<file path="config.mk">
export PLATFORM = asap7
export DESIGN_NAME = rng_share_arbiter
export DESIGN_NICKNAME = d
export VERILOG_FILES = /design/src/rtl/rng_share_arbiter.sv
export SDC_FILE = /design/constraint.sdc
export NUM_CORES = 1
export LEC_CHECK = 0
export BUFFER_PORTS_ARGS = -buffer_cell BUFx2_ASAP7_75t_R
export CAP_MARGIN = 20
export CORE_ASPECT_RATIO = 2
export CORE_MARGIN = 1
export CORE_UTILIZATION = 35
export CORNER = TC
export CTS_CLUSTER_DIAMETER = 15
export DETAILED_ROUTE_END_ITERATION = 7
export PLACE_DENSITY_LB_ADDON = 0.25
export SYNTH_ARGS = -nofsm -noshare
export SYNTH_HDL_FRONTEND = slang
export SYNTH_SLANG_ARGS = --single-unit
export TNS_END_PERCENT = 50
</file>
<file path="constraint.sdc">
# times in ps, capacitances in fF
create_clock -name clk -period 619 [get_ports clk]
set_input_delay 123.8 -clock clk [delete_from_list [all_inputs] [get_ports clk]]
set_output_delay 123.8 -clock clk [all_outputs]
set_load 0.5 [all_outputs]
</file>
<file path="src/rtl/rng_share_arbiter.sv">
// Shares one external LFSR among NUM_REQ lanes: warm-up after start, then one
// fresh word per cycle granted round-robin, advancing the LFSR once per grant.
module rng_share_arbiter #(
   parameter int unsigned NUM_REQ       = 4,
   parameter int unsigned WIDTH         = 8,
   parameter int unsigned WARMUP_CYCLES = 16,
   parameter int unsigned CNT_W         = 16
) (
   input  logic               clk,
   input  logic               rst_n,
   input  logic               start,
   input  logic               halt,
   input  logic [WIDTH-1:0]   random_bits,
   output logic               lfsr_enable,
   input  logic [NUM_REQ-1:0] req,
   output logic [NUM_REQ-1:0] gnt,
   output logic [WIDTH-1:0]   rnd_data,
   output logic               rnd_valid,
   output logic               ready,
   output logic [CNT_W-1:0]   issued_cnt
);

   localparam int unsigned PTR_W  = $clog2(NUM_REQ);
   localparam int unsigned SUM_W  = PTR_W + 1;
   localparam int unsigned WCNT_W = 8;

   typedef enum logic [1:0] {
      ST_IDLE,
      ST_WARMUP,
      ST_SERVE
   } state_e;

   state_e             state_q, state_d;
   logic [WCNT_W-1:0]  wcnt_q, wcnt_d;
   logic [PTR_W-1:0]   ptr_q, ptr_d;
   logic [NUM_REQ-1:0] gnt_q, gnt_d;
   logic [WIDTH-1:0]   rnd_data_q, rnd_data_d;
   logic               rnd_valid_q, rnd_valid_d;
   logic               ready_q, ready_d;
   logic [CNT_W-1:0]   issued_cnt_q, issued_cnt_d;
   logic               lfsr_en_c;

   logic [NUM_REQ-1:0] req_rot;
   logic [PTR_W-1:0]   win_off;
   logic [SUM_W-1:0]   win_sum;
   logic [PTR_W-1:0]   win_idx;
   logic [PTR_W-1:0]   win_next;

   // Rotate requests so the RR pointer lands on bit 0; lowest set bit wins.
   assign req_rot = NUM_REQ'({req, req} >> ptr_q);

   always_comb begin
      win_off = '0;
      for (int i = int'(NUM_REQ) - 1; i >= 0; i--) begin
         if (req_rot[i]) win_off = PTR_W'(i);
      end
   end

   assign win_sum  = SUM_W'(ptr_q) + SUM_W'(win_off);
   assign win_idx  = (win_sum >= SUM_W'(NUM_REQ)) ? PTR_W'(win_sum - SUM_W'(NUM_REQ))
                                                  : PTR_W'(win_sum);
   assign win_next = (win_idx == PTR_W'(NUM_REQ - 1)) ? '0 : win_idx + PTR_W'(1);

   // Next-state and grant decision; halt overrides everything.
   always_comb begin
      state_d      = state_q;
      wcnt_d       = wcnt_q;
      ptr_d        = ptr_q;
      gnt_d        = '0;
      rnd_data_d   = rnd_data_q;
      rnd_valid_d  = 1'b0;
      issued_cnt_d = issued_cnt_q;
      lfsr_en_c    = 1'b0;
      if (halt) begin
         state_d = ST_IDLE;
      end else begin
         case (state_q)
            ST_IDLE: begin
               if (start) begin
                  state_d = ST_WARMUP;
                  wcnt_d  = '0;
               end
            end
            ST_WARMUP: begin
               lfsr_en_c = 1'b1;
               wcnt_d    = wcnt_q + WCNT_W'(1);
               if (wcnt_q == WCNT_W'(WARMUP_CYCLES - 1)) state_d = ST_SERVE;
            end
            ST_SERVE: begin
               if (|req) begin
                  lfsr_en_c    = 1'b1;
                  gnt_d        = NUM_REQ'(1) << win_idx;
                  rnd_data_d   = random_bits;
                  rnd_valid_d  = 1'b1;
                  issued_cnt_d = issued_cnt_q + CNT_W'(1);
                  ptr_d        = win_next;
               end
            end
            default: state_d = ST_IDLE;
         endcase
      end
      ready_d = (state_d == ST_SERVE);
   end

   always_ff @(posedge clk) begin
      if (!rst_n) begin
         state_q      <= ST_IDLE;
         wcnt_q       <= '0;
         ptr_q        <= '0;
         gnt_q        <= '0;
         rnd_data_q   <= '0;
         rnd_valid_q  <= 1'b0;
         ready_q      <= 1'b0;
         issued_cnt_q <= '0;
      end else begin
         state_q      <= state_d;
         wcnt_q       <= wcnt_d;
         ptr_q        <= ptr_d;
         gnt_q        <= gnt_d;
         rnd_data_q   <= rnd_data_d;
         rnd_valid_q  <= rnd_valid_d;
         ready_q      <= ready_d;
         issued_cnt_q <= issued_cnt_d;
      end
   end

   // The LFSR must not advance while reset is being applied.
   assign lfsr_enable = lfsr_en_c & rst_n;
   assign gnt         = gnt_q;
   assign rnd_data    = rnd_data_q;
   assign rnd_valid   = rnd_valid_q;
   assign ready       = ready_q;
   assign issued_cnt  = issued_cnt_q;

endmodule

</file>
==> run metrics, run 1 <==
Yosys top cell by area DFFHQNx1; Clk pwr share 40.3%; Hold-fix buffers, CTS 0; switching pwr 0.0304 mW; die area 128 sq um; Row Count 48; vias post-DR 1,958; dpl ws 214 ps; Util after Layout 43.0%; register bit count reported by yosys 41; Die Height 15.0 um; Clock Skews 4.25 ps; Placer Congestion 0.514; Seq/Total Area, Yosys 40.1%; Sw Share 20.8%; CP Cell Sequence BUFx2 > OR4x2 > AND3x1 > AO21x1 > AND3x1 > BUFx2; CTS sink count 41; r2r startpoint ptr_q[0]; Placed Instances 365; reg2reg path depth 6; largest net degree at the start of global routing 32; maximum fanout along the worst path 7; Post-CTS Setup Bufs 0; drt pass-1 iters 2; Cell Count, Final, Fillers Out 372; TritonCTS clock tree built; CTS clk-pin slew, worst paths 23 ps; crit start category input port; nets@finish 292; area fraction of the dominant cell type after synthesis 40.1%; most frequent cells in the layout 46 x BUFx2, 41 x DFFHQNx1, 38 x INVx1; Synth Flop Type DFFHQNx1; Slowest cell on crit path OR4x2; total wire length 466 um; Max Clk Rate 2.47 GHz; Worst Hold End wcnt_q[1]; grt ovf 0; CTS Root Buffer Type BUFx4; synthesis-to-finish area growth 21.3%; GRT Resource Usage Total 4.80%; hold slack 65.2 ps; ANT cells 0; # DRC 0; hold wc startpoint wcnt_q[1]; RR Endpoint ptr_q[1]; chip width 8.52 um; buffers plus inverters on the worst setup path 2; Yosys cell types 33; headroom to the max-slew limit 66.4%; RSZ-0062 raised after global routing false; combinational share of power 6.1%; H-tree depth 2; flop2flop setup slack 302 ps; pwr/cell area 4040 nW/um^2; fin crit period 404 ps; routed wire length per instance 1.25 um; Avg Cell Area, Syn 0.128 sq um; VDD IR-drop max 1.36 mV; number of global-route vias before repair 1,937; leakage power 34.1 nW; Mapped Cells 232; Synth async-reset ratio 0%; cell family with most CP delay simple AND/OR/NAND/NOR gates; WHS Path Cells 2; Post-Route Setup TNS 0 ps; WS Path Type in2out; DRT antenna net count 0; critical path required time 495 ps; Worst Max-Slew Pin Slew 107 ps; share of layout cells above drive strength 1 37.7%; CTS resizes 0; endpoint type of the worst setup path primary output; hpwl dp 364 um; Core Box Area 84.0 sq um; Final Instance Area 36.1 sq um; worst hold path class reg2reg; IO buf count 46; Seq pwr share 53.6%; Final Hold Fails 0; drt initial violations 33; Boundary Pins 47; CP startpoint req[0]; latest clock arrival within the worst-skew pair 56 ps; slowest cell delay on critical path 53 ps; Total Power 0.146 mW; max cap viols 0; syn nets 248; Area contributors post-synth DFFHQNx1 40%, AND3x1 6.5%, INVx1 5.6%, OA211x2 5.1%, NAND2x1 4.7%; vias per cell 5.26; global-route wire length before repair 805 um; outcome completed; Arr. time, crit path 281 ps; Finish-stage setup viols 0; dpl cell area 35.1 sq um; # fillers 467; part of the cycle the worst path needs 65.3%; CTS Buf Count 5; Initial Util 35.5%; Max Root-Sink Buffers 2; Slew Viols, Final 0; yosys warns 1; setup ws final 215 ps; mapped cell area 29.8 sq um; most common cell after layout, fill and taps aside BUFx2; Pint 0.116 mW
==> worst max-delay path by stage <==
stage	end	cells after the start
2_1_floorplan	lfsr_enable	5
3_3_place_gp	lfsr_enable	6
3_5_place_dp	lfsr_enable	6
4_1_cts	lfsr_enable	6
5_1_grt	lfsr_enable	6
6_report	lfsr_enable	6
==> power groups by stage <==
stage                     sequential, mW  clock, mW  combinational, mW
after floorplan                   0.0817          0            0.00697
after CTS                         0.0784     0.0601            0.00893
final                             0.0784     0.0589            0.00886
after detailed placement          0.0818          0            0.00891
after global placement            0.0818          0            0.00885
after global routing              0.0784     0.0621            0.00936
==> sequential cells by signal (all words and copies together) (netlist names) <==
name and count:
state_q 2, ptr_q 2, wcnt_q 8, issued_cnt 16, gnt 4, rnd_valid 1, rnd_data 8
==> synthesized netlist by cell type (2+ instances only) <==
cell and count:
OR4x2 2, OA211x2 13, XOR2x2 2, AND4x1 4, BUFx2 6, OR3x1 10
OAI21x1 9, XNOR2x2 4, AND2x4 3, NOR2x1 6, OR2x2 7, XNOR2x1 5
OR4x1 8, OR5x1 3, NAND2x1 16, INVx1 38, DFFHQNx1 41, AO21x1 6
AND2x2 9, OA21x2 4, AND3x1 22, BUFx6f 3
==> per-layer routing <==
metal,vias up,GRT usage (%),wire length [um]
M1,851,-,-
M5,0,1.72,15
M3,89,8.71,209
M4,20,3.00,58
M6,0,0,0
M7,-,0,0
M2,998,10.4,183
==> worst register-to-register path, delay by kind of cell (launching register included) <==
family          cells  stage delay, ps
simple gates        1              42
flops               1              95
compound gates      3             113
buf+inv             1              44
xor+xnor            1              22
==> layout make-up <==
cell class	count	area [sq um]	share of cell area [%]
Clock buffer	7	1.06	2.94
Inverter	40	1.79	4.96
Multi-Input combinational cell	142	15.2	42.0
Sequential cell	41	12.0	33.1
Tap cell	96	2.80	7.75
Timing Repair Buffer	46	3.35	9.28
==> kinds of logic (layout without fill, tap and decap cells) <==
kind of cell | count (synthesis) | after routing | synth area share, %
flip-flops | 41 | 41 | 40.1
buffers and inverters | 49 | 93 | 8.95
XOR/XNOR | 11 | 11 | 6.16
AND/OR/NAND/NOR | 95 | 95 | 30.9
AO/OA/AOI/OAI | 36 | 36 | 13.8
Power figures use the tool's default switching activity.
==> run 2, diff against run 1 <==
==> constraint.sdc (replaced) <==
# times in ps, capacitances in fF
create_clock -name clk -period 340 [get_ports clk]
set_input_delay 68 -clock clk [delete_from_list [all_inputs] [get_ports clk]]
set_output_delay 68 -clock clk [all_outputs]
set_load 0.5 [all_outputs]
==> run metrics, run 2 (same netlist as run 1, synthesis figures left out) <==
Clock Skews 3.80 ps (was 4.25 ps); outcome completed (unchanged); CTS sink count 41 (unchanged); latest clock arrival within the worst-skew pair 56 ps (about the same); flop2flop setup slack 47 ps (was 302 ps); total wire length 479 um (was 466 um); Boundary Pins 47 (unchanged); Die Height 15.0 um (unchanged); CTS Buf Count 5 (unchanged); IO buf count 46 (unchanged); endpoint type of the worst setup path primary output (unchanged); Cell Count, Final, Fillers Out 378 (was 372); Arr. time, crit path 244 ps (was 281 ps); Post-Route Setup TNS 0 ps (unchanged); Post-CTS Setup Bufs 0 (unchanged); Hold-fix buffers, CTS 0 (unchanged); Worst Max-Slew Pin Slew 69.7 ps (was 107 ps); worst hold path class in2reg (was reg2reg); largest net degree at the start of global routing 29 (was 32); Core Box Area 84.0 sq um (unchanged); switching pwr 0.0586 mW (was 0.0304 mW); GRT Resource Usage Total 4.91% (was 4.80%); most frequent cells in the layout 46 x BUFx2, 41 x DFFHQNx1, 38 x INVx1 (unchanged); fin crit period 312 ps; WS Path Type reg2out (was in2out); RSZ-0062 raised after global routing false (unchanged); H-tree depth 2 (unchanged); share of layout cells above drive strength 1 39.0% (was 37.7%); max cap viols 0 (unchanged); combinational share of power 6.3% (was 6.1%); maximum fanout along the worst path 7 (unchanged); Slew Viols, Final 0 (unchanged); crit start category register (was input port); ANT cells 0 (unchanged); leakage power 34.9 nW (was 34.1 nW); Total Power 0.271 mW (was 0.146 mW); VDD IR-drop max 3.59 mV (was 1.36 mV); nets@finish 297 (was 292); Placed Instances 370 (was 365); DRT antenna net count 0 (unchanged); hpwl dp 371 um (was 364 um); synthesis-to-finish area growth 23.0% (was 21.3%); Final Instance Area 36.7 sq um (was 36.1 sq um); Util after Layout 43.6% (was 43.0%); CTS resizes 0 (unchanged); Clk pwr share 41.1% (was 40.3%); vias per cell 5.25 (was 5.26); global-route wire length before repair 830 um (was 805 um); Final Hold Fails 0 (unchanged); Largest register FFs 16 (unchanged); Placer Congestion 0.505 (was 0.514); headroom to the max-slew limit 78.2% (was 66.4%); grt ovf 0 (unchanged); Pint 0.213 mW (was 0.116 mW); CTS Root Buffer Type BUFx4 (unchanged); # DRC 0 (unchanged); Max Root-Sink Buffers 2 (unchanged); chip width 8.52 um (unchanged); drt initial violations 25 (was 33); part of the cycle the worst path needs 91.7%; Initial Util 35.5% (unchanged); drt pass-1 iters 2 (unchanged); Finish-stage setup viols 0 (unchanged); Row Count 48 (unchanged); dpl cell area 35.5 sq um (was 35.1 sq um); critical path required time 272 ps (was 495 ps); CTS clk-pin slew, worst paths 26 ps (was 23 ps); Max Clk Rate 3.21 GHz; routed wire length per instance 1.27 um (was 1.25 um); number of global-route vias before repair 1,948 (was 1,937); vias post-DR 1,985 (was 1,958); Seq pwr share 52.6% (was 53.6%); Sw Share 21.6% (was 20.8%); most common cell after layout, fill and taps aside BUFx2 (unchanged); TritonCTS clock tree built (unchanged); pwr/cell area 7400 nW/um^2 (was 4040 nW/um^2); die area 128 sq um (unchanged)
==> run 2: changes by cell type in the layout (fill, tap and decap cells not counted), sizes merged <==
cell  previous run  this run
BUF             53        58
INV             40        41
==> run 2: power by group through the flow <==
stage               Sequential (mW)  Combinational [mW]  Clock [mW]
floorplan                     0.149              0.0127           0
global placement              0.149              0.0170           0
detailed placement            0.149              0.0171           0
CTS                           0.143              0.0172       0.113
global route                  0.143              0.0180       0.117
finish                        0.143              0.0170       0.111
==> run 2: layout make-up <==
cell class                      instances  area (sq um)
Clock inverter                          1        0.0729
Sequential cell                        41          12.0
Timing Repair Buffer                   51          3.79
Inverter                               40          1.79
Clock buffer                            7          1.06
Multi-Input combinational cell        142          15.2
Fill cell                             453          47.3
Tap cell                               96          2.80
==> run 2: path summary, 6_finish.rpt <==
check | start | end | depth (start not counted)
worst max-delay path | state_q[1] | lfsr_enable | 5
worst min-delay path | rst_n | issued_cnt[0] | 2
worst max register to register | state_q[1] | wcnt_q[7] | 6
worst min register to register | wcnt_q[1] | wcnt_q[1] | 2
==> run 2: worst max-delay path, stage by stage (launching register included) <==
cell,delay (ps)
DFFHQNx1,69
INVx2,29
AND3x1,30
AO21x1,16
AND3x1,25
BUFx2,19
==> run 2: layer usage <==
metal  wire length, um  global-route usage (%)
M7                   0                       0
M4                  51                    2.80
M6                   0                       0
M2                 193                    10.8
M5                  14                    1.55
M3                 219                    9.05
==> run 2: stage by stage <==
| stage | hold slack, ps | setup slack, ps |
|---|---|---|
| floorplan | 63.9 | 51.6 |
| global placement | 65.7 | 23.8 |
| detailed placement | 65.9 | 19.5 |
| CTS | 35.9 | 25.3 |
| global route | 35.4 | 16.4 |
| finish | 36.6 | 28.1 |
==> run 3, diff against run 2 <==
--- a/config.mk
+++ b/config.mk
@@ -13,7 +13,9 @@
 export CORNER = TC
 export CTS_CLUSTER_DIAMETER = 15
 export DETAILED_ROUTE_END_ITERATION = 7
+export GPL_TIMING_DRIVEN = 0
 export PLACE_DENSITY_LB_ADDON = 0.25
+export RECOVER_POWER = 50
 export SYNTH_ARGS = -nofsm -noshare
 export SYNTH_HDL_FRONTEND = slang
 export SYNTH_SLANG_ARGS = --single-unit
==> run metrics, run 3 (same netlist as run 1, synthesis figures left out) <==
nets@finish 299 (was 297); Hold-fix buffers, CTS 0 (unchanged); Slowest cell on crit path DFFHQNx1 (unchanged); Largest register FFs 16 (unchanged); H-tree depth 2 (unchanged); Final Instance Area 36.6 sq um (was 36.7 sq um); worst hold path class in2reg (unchanged); hpwl dp 388 um (was 371 um); headroom to the max-slew limit 82.3% (was 78.2%); dpl ws 28.5 ps (was 19.5 ps); die area 128 sq um (unchanged); M3 usage 9.31% (was 9.05%); CTS Root Buffer Type BUFx4 (unchanged); crit start category register (unchanged); # DRC 0 (unchanged); max cap viols 0 (unchanged); GRT Resource Usage Total 4.99% (was 4.91%); Finish-stage setup viols 0 (unchanged); GRT busiest layer M2 (unchanged); combinational share of power 6.8% (was 6.3%); chip width 8.52 um (unchanged); Placer Congestion 0.516 (was 0.505); CTS clk-pin slew, worst paths 24 ps (was 26 ps); drt pass-1 iters 2 (unchanged); fin crit period 309 ps (was 312 ps); Worst Max-Slew Pin Slew 56.7 ps (was 69.7 ps); r2r startpoint state_q[1] (unchanged); Pint 0.200 mW (was 0.213 mW); M4 Track Usage GR 3.00% (was 2.80%); critical path required time 272 ps (about the same); WS Path Type reg2out (unchanged); CTS sink count 41 (unchanged); CTS Buf Count 5 (unchanged); endpoint type of the worst setup path primary output (unchanged); # fillers 454 (was 453); drt initial violations 43 (was 25); Initial Util 35.5% (unchanged); most common cell after layout, fill and taps aside BUFx2 (unchanged); most used cell, CP AND3x1 (unchanged); Post-CTS Setup Bufs 0 (unchanged); total wire length 496 um (was 479 um); dpl cell area 35.8 sq um (was 35.5 sq um); DRT antenna net count 0 (unchanged); Row Count 48 (unchanged); number of global-route vias before repair 1,916 (was 1,948); Clock Skews 2.84 ps (was 3.80 ps); outcome completed (unchanged); maximum fanout along the worst path 7 (unchanged); hold wc startpoint random_bits[7] (was rst_n); part of the cycle the worst path needs 91.0% (was 91.7%); CTS resizes 0 (unchanged); RSZ-0062 raised after global routing false (unchanged); M2 Usage GRT 10.7% (was 10.8%); CP startpoint state_q[1] (unchanged); Final Hold Fails 0 (unchanged); Sw Share 21.5% (was 21.6%); routed wire length per instance 1.31 um (was 1.27 um); Max Root-Sink Buffers 2 (unchanged); vias post-DR 2,028 (was 1,985); slowest cell delay on critical path 69 ps (about the same); Post-Route Setup TNS 0 ps (unchanged); pwr/cell area 6970 nW/um^2 (was 7400 nW/um^2); TritonCTS clock tree built (unchanged); switching pwr 0.0547 mW (was 0.0586 mW); setup ws final 30.7 ps (was 28.1 ps); IO buf count 44 (was 46); ANT cells 0 (unchanged); synthesis-to-finish area growth 22.7% (was 23.0%); most frequent cells in the layout 50 x BUFx2, 41 x DFFHQNx1, 38 x INVx1 (was 46 x BUFx2, 41 x DFFHQNx1, 38 x INVx1); VDD IR-drop max 2.44 mV (was 3.59 mV); Clk pwr share 37.2% (was 41.1%); Arr. time, crit path 241 ps (was 244 ps); Boundary Pins 47 (unchanged); grt ovf 0 (unchanged); Total Power 0.255 mW (was 0.271 mW); share of layout cells above drive strength 1 38.7% (was 39.0%); Die Height 15.0 um (unchanged); Max Clk Rate 3.23 GHz (was 3.21 GHz); leakage power 35.0 nW (was 34.9 nW); CP Cell Sequence INVx2 > AND3x1 > AO21x1 > AND3x1 > BUFx2 (unchanged); Slew Viols, Final 0 (unchanged); largest net degree at the start of global routing 13 (was 29); latest clock arrival within the worst-skew pair 55 ps (was 56 ps); Seq pwr share 56.0% (was 52.6%); global-route wire length before repair 833 um (was 830 um); Core Box Area 84.0 sq um (unchanged); vias per cell 5.34 (was 5.25)
run 3: stage by stage:
step                util (%)  hold slack, ps  std cells
finish                  43.5            41.1        380
global route            43.5            38.4        380
CTS                     43.8            39.9        380
detailed placement      42.6            66.2        372
global placement        42.6            65.6        372
floorplan                  -            63.9        232
run 3: critical path, delay by kind of cell, from the launching register on:
| family | cells | cell delay, ps |
|---|---|---|
| AO/OA/AOI/OAI | 1 | 16 |
| buffers and inverters | 2 | 47 |
| flip-flops | 1 | 69 |
| AND/OR/NAND/NOR | 2 | 53 |
run 3: cell type report:
| class | instances | area [sq um] | share of cell area (%) |
|---|---|---|---|
| buffer | 9 | 0.875 | 2.39 |
| clock buffer | 8 | 0.948 | 2.59 |
| inverter | 40 | 1.79 | 4.90 |
| multi-input combinational | 142 | 15.0 | 41.0 |
| sequential | 41 | 12.0 | 32.7 |
| tap | 96 | 2.80 | 7.66 |
| timing repair buffer | 44 | 3.21 | 8.77 |
run 3: power groups by stage:
stage	sequential (mW)	combinational (mW)	clock (mW)
floorplan	0.149	0.0127	0
global route	0.143	0.0184	0.101
finish	0.143	0.0174	0.0947
detailed placement	0.149	0.0175	0
global placement	0.149	0.0173	0
CTS	0.143	0.0175	0.0976
run 3: worst paths after layout:
kind | endpoint | slack, ps | cells after the start
max | lfsr_enable | 31 | 5
min | rnd_data[7] | 41 | 2
max reg2reg | wcnt_q[7] | 46 | 6
min reg2reg | wcnt_q[1] | 66 | 2
run 3: metal layers:
| metal | part of all wire (%) | routed length, um |
|---|---|---|
| M4 | 12 | 58 |
| M7 | 0 | 0 |
| M5 | 2.8 | 14 |
| M2 | 38 | 189 |
| M3 | 47 | 234 |
| M6 | 0 | 0 |
